## src/rtl/dffchk_pkg.sv

```systemverilog
// Shared types and constants for the enable-DFF checker.
package dffchk_pkg;

  typedef enum logic [1:0] {
    IDLE  = 2'd0,
    RUN   = 2'd1,
    FLUSH = 2'd2,
    DONE  = 2'd3
  } state_t;

  localparam int LFSR_W = 8;

  // Feedback taps of the 8-bit Fibonacci LFSR: bits 7, 5, 4 and 3.
  localparam logic [LFSR_W-1:0] LFSR_TAPS = 8'b1011_1000;

  // Marker for "no mismatch seen yet" in the first-error index.
  localparam logic [7:0] NO_ERR = 8'hFF;

  // One LFSR step: shift left, feed the XOR of the tapped bits into bit 0.
  function automatic logic [LFSR_W-1:0] lfsr_step(input logic [LFSR_W-1:0] l);
    return {l[LFSR_W-2:0], ^(l & LFSR_TAPS)};
  endfunction

endpackage

```

## src/rtl/dffchk_lfsr.sv

```systemverilog
// 8-bit Fibonacci LFSR with synchronous seed load and step enable.
module dffchk_lfsr
  import dffchk_pkg::*;
(
  input  logic              clk,
  input  logic              rst,
  input  logic              i_load,
  input  logic [LFSR_W-1:0] i_seed,
  input  logic              i_step,
  output logic [LFSR_W-1:0] o_state
);

  logic [LFSR_W-1:0] r_state;

  // Load takes priority over stepping; the reset value is any non-zero state.
  always_ff @(posedge clk or posedge rst) begin
    if (rst) begin
      r_state <= 8'h01;
    end else if (i_load) begin
      r_state <= i_seed;
    end else if (i_step) begin
      r_state <= lfsr_step(r_state);
    end else begin
      r_state <= r_state;
    end
  end

  assign o_state = r_state;

endmodule

```

## config.mk

```make
export PLATFORM = ihp-sg13g2
export DESIGN_NAME = dffchk_lfsr
export DESIGN_NICKNAME = d
export VERILOG_FILES = /design/src/rtl/dffchk_pkg.sv /design/src/rtl/dffchk_lfsr.sv
export SDC_FILE = /design/constraint.sdc
export NUM_CORES = 1
export LEC_CHECK = 0
export BUFFER_PORTS_ARGS = -buffer_cell sg13g2_buf_2
export CELL_PAD_IN_SITES_DETAIL_PLACEMENT = 1
export CELL_PAD_IN_SITES_GLOBAL_PLACEMENT = 2
export CORE_AREA = 25 25 88 91
export DETAILED_ROUTE_END_ITERATION = 8
export DIE_AREA = 0 0 113 116
export HOLD_SLACK_MARGIN = 0.03
export PLACE_DENSITY = 0.66
export REMOVE_ABC_BUFFERS = 1
export SLEW_MARGIN = 30
export SYNTH_ARGS = -nofsm -noshare
export SYNTH_HDL_FRONTEND = slang
export SYNTH_SLANG_ARGS = --single-unit
export TNS_END_PERCENT = 50
```

## constraint.sdc

```tcl
create_clock -name clk -period 2.2 [get_ports clk]
set_clock_uncertainty 0.2 [all_clocks]
set_input_delay 0.44 -clock clk [delete_from_list [all_inputs] [get_ports clk]]
set_output_delay 0.44 -clock clk [all_outputs]
set_load 0.02 [all_outputs]
```

## After elaboration in Yosys (flattened, before gate mapping)

Cells that the tools add are included.

- Register bits: 8
- Bits of input ports: 12
- Output and inout bits: 8
- Logic and storage cells: 5

- Mux-type cells: 2
- Reduce and logical (&&, ||, !) cells: 2

Operator list:

| kind | count |
|---|---|
| 2-to-1 mux 8 bit | 2 |
| XOR reduction 8 bit | 1 |
| nonzero test 2 bit | 1 |

## Depth between registers and ports, before layout

Gate-level depths: netlist of run 1.

- Depth after elaboration: 3
- Mapped depth: 3
- Depth with buffers taken out: 3

## Worst setup path before layout of run 1

No wires, ideal clock.

- Path type: input to register
- From: in i_step
- To: reg r_state[1] (netlist: o_state[1])
- Library setup time: 0.122 ns
- Arrival time: 0.711 ns
- Data required time: 1.878 ns
- Path slack: 1.168 ns
- Cell stages on the path: 3
- Buffers on the path: 0
- Cell sequence: inv_8 -> mux2_1 -> mux2_1

- Longest elaborated chain between the ends: 1

Ends and longest elaborated chain:

| what | RTL line | source |
|---|---|---|
| from (decl) | dffchk_lfsr.sv:9 | `input logic i_step,` |
| nonzero test 2 bit (no source line) | n/a |  |
| to (signal assigned) | dffchk_lfsr.sv:20 | `r_state <= i_seed;` |
| to (signal assigned) | dffchk_lfsr.sv:22 | `r_state <= lfsr_step(r_state);` |
| to (signal assigned) | dffchk_lfsr.sv:24 | `r_state <= r_state;` |
| to (decl) | dffchk_lfsr.sv:13 | `logic [LFSR_W-1:0] r_state;` |

No other way between the ends.
A chain may end at the register's enable or synchronous reset.

## Final worst setup path of run 1

- From: reg r_state[3] (netlist: o_state[3])
- To: out o_state[3]

RTL lines:

| what | RTL line | source |
|---|---|---|
| to (decl) | dffchk_lfsr.sv:10 | `output logic [LFSR_W-1:0] o_state` |

No word-level cell between the ends.

==> flow_summary.ini, run 1 <==
[setup_path]
crit_required_ns = 1.56
critical_path.endpoint_type = output pin
path_buf_inv = 1
cp_slowest_stage_delay_ns = 0.23
worstRegToRegCells = 3
critical_path.startpoint_type = flop
setup.worst_path.class = reg -> out
path_max_fanout = 4
worst_path_dominant_cell_family = flip-flops
worst_ep_arrival_time_ns = 0.50
crit_slowest_cell = sg13g2_dfrbpq_1
path_cells = buf_2
timing.critical_path.depth = 1

[finish]
final_net_count = 83
fraction_of_layout_instances_using_a_drive_strength_above_1_pct = 33.33
area.growth.synth_to_final_pct = 26.97
filler_cell_count = 306
area_of_the_multi_input_gates_um2 = 324.8
antenna_cells = 0
seq_area_um2 = 391.9
design_area_um2 = 965.3
largest_reg_flops = 8

[global_routing]
gr-total-overflow = 0
grt_usage_pct = 2.082
largest_net_degree_at_the_start_of_global_routing = 9
grt_first_pass_wirelength_mm = 2.851
antenna_found_initial = 0
grt_pass1_vias = 426

[cts]
cts_tree = built
holdBufCountCts = 0
tritoncts.num_buffers = 3
insertion_delay_ns = 0.15
clock_sink_count = 8
post_cts_resized = 0
cts_root_buffer = sg13g2_buf_2
cts.reportedPaths.clkPinSlew_ns = 0.05
cts-htree-levels = 1
cts_setup_buffers = 0
max-clock-path-buffers = 2

[sta]
timing.final.ws_setup_ns = 1.058
finalHoldViolCount = 0
finalMaxSlewViolations = 0
grt_setup_unrepaired = false
drv_fanout = 0
fin_crit_ns = 1.142
tightest_slew_ns = 0.2444
setup_viol = 0
setup-tns-final_ns = 0
achievable-frequency_mhz = 875.4
finalCritPeriodShare_pct = 51.93
slew-limit-headroom_pct = 90.25

[synthesis]
yosysWarningCount = 1
synthesis.instances = 46
post-synth-top-area-cell = sg13g2_dfrbpq_1
synth-main-ff-cell = sg13g2_dfrbpq_1
ys_ff_latch = 8
syn_avg_cell_area_um2 = 16.53
post_synth_most_frequent_cells = sg13g2_dfrbpq_1 (8), sg13g2_o21ai_1 (7), sg13g2_a21oi_1 (6), sg13g2_and2_1 (6), sg13g2_nand2_1 (6)
biggest_area_contributors_in_the_synthesized_netlist = sg13g2_dfrbpq_1 (52%), sg13g2_o21ai_1 (8.4%), sg13g2_a21oi_1 (7.2%)
seq_area_frac_synth_pct = 51.55
synth_cell_types = 14
syn_area_um2 = 760.2
synth_top_area_share_pct = 51.55
synthMostInstantiatedCell = sg13g2_dfrbpq_1

[power]
total_leakage_power_nw = 188.2
pwr_density_cell_nw_per_um2 = 352.2
vdd_ir_drop_max_v = 0.001374

[die]
die-height_um = 116
floorplan.tapcells = 0
horizontal_die_dimension_um = 113
ios = 20
floorplan.die_area_um2 = 13110
fp-row-count = 17
core_region_area_um2 = 4010
initial_core_util_pct = 18.96

[drt]
postRouteAntennaNets = 0
via_per_inst = 5.261
detail_route.drc_violations = 0
highest-signal-layer = Metal3
route.layer.metal2.wl_mm = 1.072
metal3_wirelength_um = 783
drt-pass1-iter-count = 2
postRouteWirelength_mm = 1.855
drt_iter0_markers = 22
route.vias.total = 363
route.metal4.wl_um = 0
routed_wire_length_per_instance_um = 26.88

[placement]
place.detailed.hpwl_mm = 1.538
placement.cell_area_um2 = 938.0
placement.io_buffers = 19
globalplace.congestion = 0.4874
detailedPlace.worstSlack_ns = 0.9006

[worst_hold_path]
worst_hold_path.num_cells = 2
min_path_type = reg -> reg

[flow_run]
drv.max_cap_violation_count = 0

[outcome]
status = complete, no violations
## cell type report
| type | instances | area share [%] |
|---|---|---|
| sequential | 8 | 40.60 |
| multi-input combinational | 33 | 33.65 |
| timing repair buffer | 21 | 19.36 |
| inverter | 4 | 3.571 |
| clock buffer | 3 | 2.820 |
## final timing paths
| path | startpoint | endpoint | slack (ns) |
|---|---|---|---|
| max | o_state[3] | o_state[3] | 1.06 |
| min | o_state[2] | o_state[2] | 0.16 |
| max reg2reg | o_state[3] | o_state[0] | 1.36 |
| min reg2reg | o_state[2] | o_state[2] | 0.16 |
| max in group asynchronous | rst | o_state[1] | 1.28 |
| min in group asynchronous | rst | o_state[3] | 0.50 |
## logic make-up after synthesis
logic type	share of synthesized area, %
compound gates	16.94
simple gates	15.28
flops	51.55
buf+inv	5.728
xor+xnor	5.728
mux	4.774
## report_power, final
group / internal [W] / switching (W)
Sequential: 0.000212 / 0.00000831
Combinational: 0.0000297 / 0.0000322
Clock: 0.0000269 / 0.0000302
## metrics by stage
stage                power, W  std cells  hold WS (ns)  util, %
floorplan           0.0002565         45        0.1543        -
global placement    0.0002863         66        0.1400    23.39
detailed placement  0.0002873         66        0.1506    23.39
CTS                 0.0003453         69        0.1643    24.07
global route        0.0003578         69        0.2036    24.07
finish              0.0003400         69        0.1627    24.07
## routing by layer
metal / GRT usage, % / vias up
Metal2: 5.204 / 157
Metal4: 0 / 0
Metal1: - / 206
Metal3: 3.303 / 0
Metal5: 0 / -
## worst register-to-register path, delay by kind of cell (launching register included)
kind | cells | stage delay (ns)
xor gates and xnor gates | 2 | 0.23
DFF | 1 | 0.23
AOI/OAI and AO/OA | 1 | 0.07
## cells in the final DEF (no fill, tap or decap), types with 2 or more instances in the layout
cell | Yosys | final
sg13g2_buf_2 | 1 | 22
sg13g2_a21oi_1 | 6 | 6
sg13g2_dfrbpq_1 | 8 | 8
sg13g2_xnor2_1 | 2 | 2
sg13g2_o21ai_1 | 7 | 7
sg13g2_buf_1 | 0 | 2
sg13g2_and2_1 | 6 | 6
sg13g2_mux2_1 | 2 | 2
sg13g2_nand2_1 | 6 | 6
sg13g2_inv_1 | 3 | 3
Note: power is estimated with default switching activity, not from simulation.
==> run 2, diff against run 1 <==
ABC_AREA = 1   (was default)
PLACE_DENSITY = 0.7   (was 0.66)
clock period = 1.03 ns   (was 2.2 ns; I/O delays follow)
==> run 2 against run 1 <==
Sequential power rose by 120%. Combinational power rose by 110%. Sequential share of layout area rose by 0.54 points. Flip-flop and latch count did not move. Core utilization fell by 0.32 points. Global-route usage rose by 0.086 points. Hold slack got worse by 0.12 ns. Non-clock buffer count did not move. Die area did not move. Power rose by 110%. Register-to-register slack got worse by 1.2 ns. Setup slack got worse by 0.97 ns. Largest cell class unchanged.
==> flow_summary.ini, run 2 <==
[cts]
holdBufCountCts = 0
insertion_delay_ns = 0.15
cts_tree = built
max-clock-path-buffers = 2
tritoncts.num_buffers = 3
clock_sink_count = 8
cts.reportedPaths.clkPinSlew_ns = 0.05
cts-htree-levels = 1
post_cts_resized = 0
cts_setup_buffers = 0
cts_root_buffer = sg13g2_buf_2

[synthesis]
synth-main-ff-cell = sg13g2_dfrbpq_1
synthMostInstantiatedCell = sg13g2_nand2_1
syn_avg_cell_area_um2 = 16.00
syn_area_um2 = 783.8
post_synth_most_frequent_cells = sg13g2_nand2_1 (11), sg13g2_inv_1 (9), sg13g2_dfrbpq_1 (8), sg13g2_a22oi_1 (5), sg13g2_o21ai_1 (5)
post-synth-top-area-cell = sg13g2_dfrbpq_1
biggest_area_contributors_in_the_synthesized_netlist = sg13g2_dfrbpq_1 (50%), sg13g2_nand2_1 (10%), sg13g2_a22oi_1 (6.9%)
seq_area_frac_synth_pct = 50.01
synth_cell_types = 12
ys_ff_latch = 8
synthesis.instances = 49
synth_top_area_share_pct = 50.01
yosysWarningCount = 1

[flow_run]
drv.max_cap_violation_count = 0

[die]
core_region_area_um2 = 4010
die-height_um = 116
horizontal_die_dimension_um = 113
ios = 20
floorplan.die_area_um2 = 13110
initial_core_util_pct = 19.55
floorplan.tapcells = 0
fp-row-count = 17

[finish]
final_net_count = 86
largest_reg_flops = 8
fraction_of_layout_instances_using_a_drive_strength_above_1_pct = 33.33
seq_area_um2 = 391.9
final_util_pct = 23.76
most_frequent_cells_in_the_layout = sg13g2_buf_2 (22), sg13g2_nand2_1 (11), sg13g2_inv_1 (9)
area_of_the_multi_input_gates_um2 = 297.6
mostFrequentLayoutCell = sg13g2_buf_2
filler_cell_count = 320
antenna_cells = 0
area.growth.synth_to_final_pct = 21.53

[power]
pwr_density_cell_nw_per_um2 = 764.7
vdd_ir_drop_max_v = 0.007880
total_leakage_power_nw = 185.6

[setup_path]
path_cells = buf_2
crit_slowest_cell = sg13g2_dfrbpq_1
worst_path_dominant_cell_family = flip-flops
setup.worst_path.class = reg -> out
path_max_fanout = 5
crit_required_ns = 0.62
critical_path.endpoint_type = output pin
cp_slowest_stage_delay_ns = 0.25
path_buf_inv = 1
critical_path.startpoint_type = flop
worst_ep_arrival_time_ns = 0.54

[global_routing]
grt_usage_pct = 2.168
grt_first_pass_wirelength_mm = 2.908
gr-total-overflow = 0
antenna_found_initial = 0
largest_net_degree_at_the_start_of_global_routing = 9
grt_pass1_vias = 411

[placement]
place.detailed.hpwl_mm = 1.630
placement.io_buffers = 19
globalplace.congestion = 0.4685

[sta]
finalHoldViolCount = 0
tightest_slew_ns = 0.2149
achievable-frequency_mhz = 1060
slew-limit-headroom_pct = 91.43
setup-tns-final_ns = 0
finalCritPeriodShare_pct = 91.64
fin_crit_ns = 0.9438
grt_setup_unrepaired = false
fin_hold_ws_ns = 0.04624
setup_viol = 0
finalMaxSlewViolations = 0
drv_fanout = 0

[drt]
postRouteAntennaNets = 0
postRouteWirelength_mm = 1.923
drt-pass1-iter-count = 2
via_per_inst = 5.250
route.vias.total = 378
routed_wire_length_per_instance_um = 26.71
drt_iter0_markers = 11
detail_route.drc_violations = 0

[outcome]
status = complete, no violations

[worst_hold_path]
min_path_type = in -> reg
-- run 2: cell families after synthesis --
| group | synth area share (%) |
|---|---|
| flip-flops | 50.01 |
| XOR/XNOR | 7.409 |
| AO/OA/AOI/OAI | 13.87 |
| AND/OR/NAND/NOR | 16.67 |
| buffers and inverters | 12.04 |
-- run 2: metrics by stage --
stage,instances,total power [W],setup WS (ns),area [um2]
6_report,72,0.0007285,0.08616,952.6
5_1_grt,72,0.0007686,0.02614,952.6
4_1_cts,72,0.0007377,0.05695,952.6
3_5_place_dp,69,0.0006142,0.05087,925.3
3_3_place_gp,69,0.0006117,0.05412,925.3
2_1_floorplan,48,0.0005494,0.1548,738.5
-- run 2: final timing paths --
check / slack, ns / from / end / depth (start not counted)
setup / recovery: 0.09 / o_state[3] / o_state[3] / 1
hold / removal: 0.05 / i_seed[6] / o_state[6] / 3
setup reg to reg: 0.13 / o_state[5] / o_state[0] / 5
hold reg to reg: 0.10 / o_state[0] / o_state[0] / 2
max in group asynchronous: 0.38 / rst / o_state[0] / 2
min in group asynchronous: 0.23 / rst / o_state[4] / 2
-- run 2: area by class of cell --
cell class | count | area share [%]
Timing Repair Buffer | 21 | 19.62
Inverter | 9 | 5.143
Multi-Input combinational cell | 31 | 31.24
Sequential cell | 8 | 41.14
Clock buffer | 3 | 2.857
-- run 2: metal layers --
layer | global-route usage, % | routed length, um | vias up
Metal1 | - | - | 214
Metal2 | 5.977 | 1077 | 162
Metal3 | 2.996 | 839 | 2
Metal4 | 0 | 6 | 0
Metal5 | 0 | 0 | -
-- run 2: where the power goes --
part	internal [W]	total (W)	switching, W
clock	0.0000576	0.000124	0.0000666
sequential	0.000455	0.000477	0.0000220
combinational	0.0000569	0.000127	0.0000698
total	0.000570	0.000728	0.000158
==> run 3, diff against run 2 <==
SETUP_SLACK_MARGIN = 0.3   (was default)
==> run 3 against run 2 <==
Sequential share of layout area down 6.8 points. Power up 12%. Combinational power up 60%. Clock-buffer cell count unchanged. Final area up 24%. First-iteration DRC count up 9.1%. Flip-flop and latch count unchanged. Critical path type unchanged. Critical endpoint is now o_state[5]. Highest routed layer unchanged.
==> flow_summary.ini, run 3 (synthesized netlist as in run 2, its figures left out) <==
[power]
pwr_density_cell_nw_per_um2 = 693.3
switching_power_w = 0.0001736
p_clk_share_pct = 15.2
vdd_ir_drop_max_v = 0.005375
pwr-share-seq_pct = 59.9
p_comb_share_pct = 24.9
switching_share_pct = 21.26
total_leakage_power_nw = 175.7
cell_internal_pwr_w = 0.0006427

[sta]
fin_crit_ns = 0.8708
finalMaxSlewViolations = 0
drv_fanout = 0
setup-tns-final_ns = 0
finalCritPeriodShare_pct = 84.55
achievable-frequency_mhz = 1148
fin_hold_ws_ns = 0.05172
setup_viol = 0
finalHoldViolCount = 0
grt_setup_unrepaired = true
tightest_slew_ns = 0.2170
slew-limit-headroom_pct = 91.35

[setup_path]
crit_required_ns = 0.62
r2r_end = o_state[0]
critical_path.startpoint_type = flop
path_cells = buf_8
worst_ep_arrival_time_ns = 0.46
setup.worst_path.class = reg -> out
crit_slowest_cell = sg13g2_dfrbpq_2
reg2reg_slack_ns = 0.17
critical_path.endpoint_type = output pin
r2r_start = o_state[5]
path_max_fanout = 4
cp_slowest_stage_delay_ns = 0.23
worstSetupStartpoint = o_state[5]
endpoint = o_state[5]
worst_path_dominant_cell_family = flip-flops
path_buf_inv = 1
timing.critical_path.depth = 1
worstRegToRegCells = 5

[outcome]
status = complete, no violations

[die]
floorplan.tapcells = 0
horizontal_die_dimension_um = 113
fp-row-count = 17
floorplan.die_area_um2 = 13110
ios = 20
initial_core_util_pct = 19.55
die-height_um = 116
core_region_area_um2 = 4010

[global_routing]
grt_pass1_vias = 450
antenna_found_initial = 0
gr-total-overflow = 0
grt_first_pass_wirelength_mm = 3.052
largest_net_degree_at_the_start_of_global_routing = 9
grt_usage_pct = 2.278

[cts]
holdBufCountCts = 0
max-clock-path-buffers = 2
clock_sink_count = 8
cts_root_buffer = sg13g2_buf_2
tritoncts.num_buffers = 3
cts.reportedPaths.clkPinSlew_ns = 0.05
insertion_delay_ns = 0.15
cts-htree-levels = 1
cts_tree = built

[placement]
globalplace.congestion = 0.4685
place.detailed.hpwl_mm = 1.630
placement.io_buffers = 19
post-place-cells = 69

[finish]
most_frequent_cells_in_the_layout = sg13g2_buf_2 (16), sg13g2_nand2_1 (11), sg13g2_buf_8 (9)
area.growth.synth_to_final_pct = 50.23
mostFrequentLayoutCell = sg13g2_buf_2
largest_reg_flops = 8
antenna_cells = 0
final_util_pct = 29.37
final_cells = 81
final_net_count = 95
fraction_of_layout_instances_using_a_drive_strength_above_1_pct = 45.68
filler_cell_count = 311

[flow_run]
drv.max_cap_violation_count = 0

[worst_hold_path]
min_path_type = in -> reg
hold_start = i_seed[7]

[drt]
via_per_inst = 5.111
postRouteAntennaNets = 0
route.vias.total = 414
routed_wire_length_per_instance_um = 25.02
detail_route.drc_violations = 0
drt-pass1-iter-count = 2
drt_iter0_markers = 12
postRouteWirelength_mm = 2.027
-- run 3: cell types whose count changed in the layout (fill, tap and decap cells not counted), moves of 5 or more --
cell / before / now
sg13g2_buf_8: 0 / 9
sg13g2_dfrbpq_1: 8 / 1
sg13g2_dfrbpq_2: 0 / 7
sg13g2_buf_2: 22 / 16
sg13g2_buf_1: 2 / 7
-- run 3: how the worst min path moves through the flow --
stage	endpoint	slack [ns]	cells past startpoint
2_1_floorplan	o_state[0]	0.07	2
3_3_place_gp	o_state[0]	0.09	2
3_5_place_dp	o_state[0]	0.09	2
4_1_cts	o_state[7]	0.05	3
5_1_grt	o_state[6]	0.06	3
6_report	o_state[7]	0.05	3
-- run 3: timing repair --
item / in CTS / in global routing
pin swaps: 0 / 2
setup endpoints to repair: 16 / 16
resized for setup: 16 / 6
setup buffers: 8 / 1
-- run 3: area by class of cell --
| type | count | area, um2 | area share (%) |
|---|---|---|---|
| inverter | 9 | 52.62 | 4.468 |
| sequential | 8 | 404.6 | 34.36 |
| multi-input combinational | 31 | 297.6 | 25.27 |
| clock buffer | 3 | 27.22 | 2.311 |
| timing repair buffer | 30 | 395.5 | 33.59 |
-- run 3: per-layer routing --
layer,routed length (um),up-vias,global-route usage (%),part of all wire (%)
Metal1,-,230,-,-
Metal2,1154,182,6.224,57
Metal3,865,2,3.191,43
Metal4,7,0,0,0.35
Metal5,0,-,0,0
-- run 3: power groups by stage --
stage | combinational [W] | sequential (W) | clock, W
floorplan | 0.0000552 | 0.000494 | 0
global placement | 0.000129 | 0.000483 | 0
detailed placement | 0.000131 | 0.000484 | 0
CTS | 0.000199 | 0.000489 | 0.000128
global route | 0.000224 | 0.000492 | 0.000142
finish | 0.000203 | 0.000489 | 0.000124
-- run 3: stage by stage --
| stage | cell area [um2] | setup slack [ns] | power (W) |
|---|---|---|---|
| 2_1_floorplan | 738.5 | 0.1548 | 0.0005494 |
| 3_3_place_gp | 925.3 | 0.05412 | 0.0006117 |
| 3_5_place_dp | 925.3 | 0.05087 | 0.0006142 |
| 4_1_cts | 1141 | 0.1503 | 0.0008169 |
| 5_1_grt | 1178 | 0.1133 | 0.0008580 |
| 6_report | 1178 | 0.1592 | 0.0008164 |
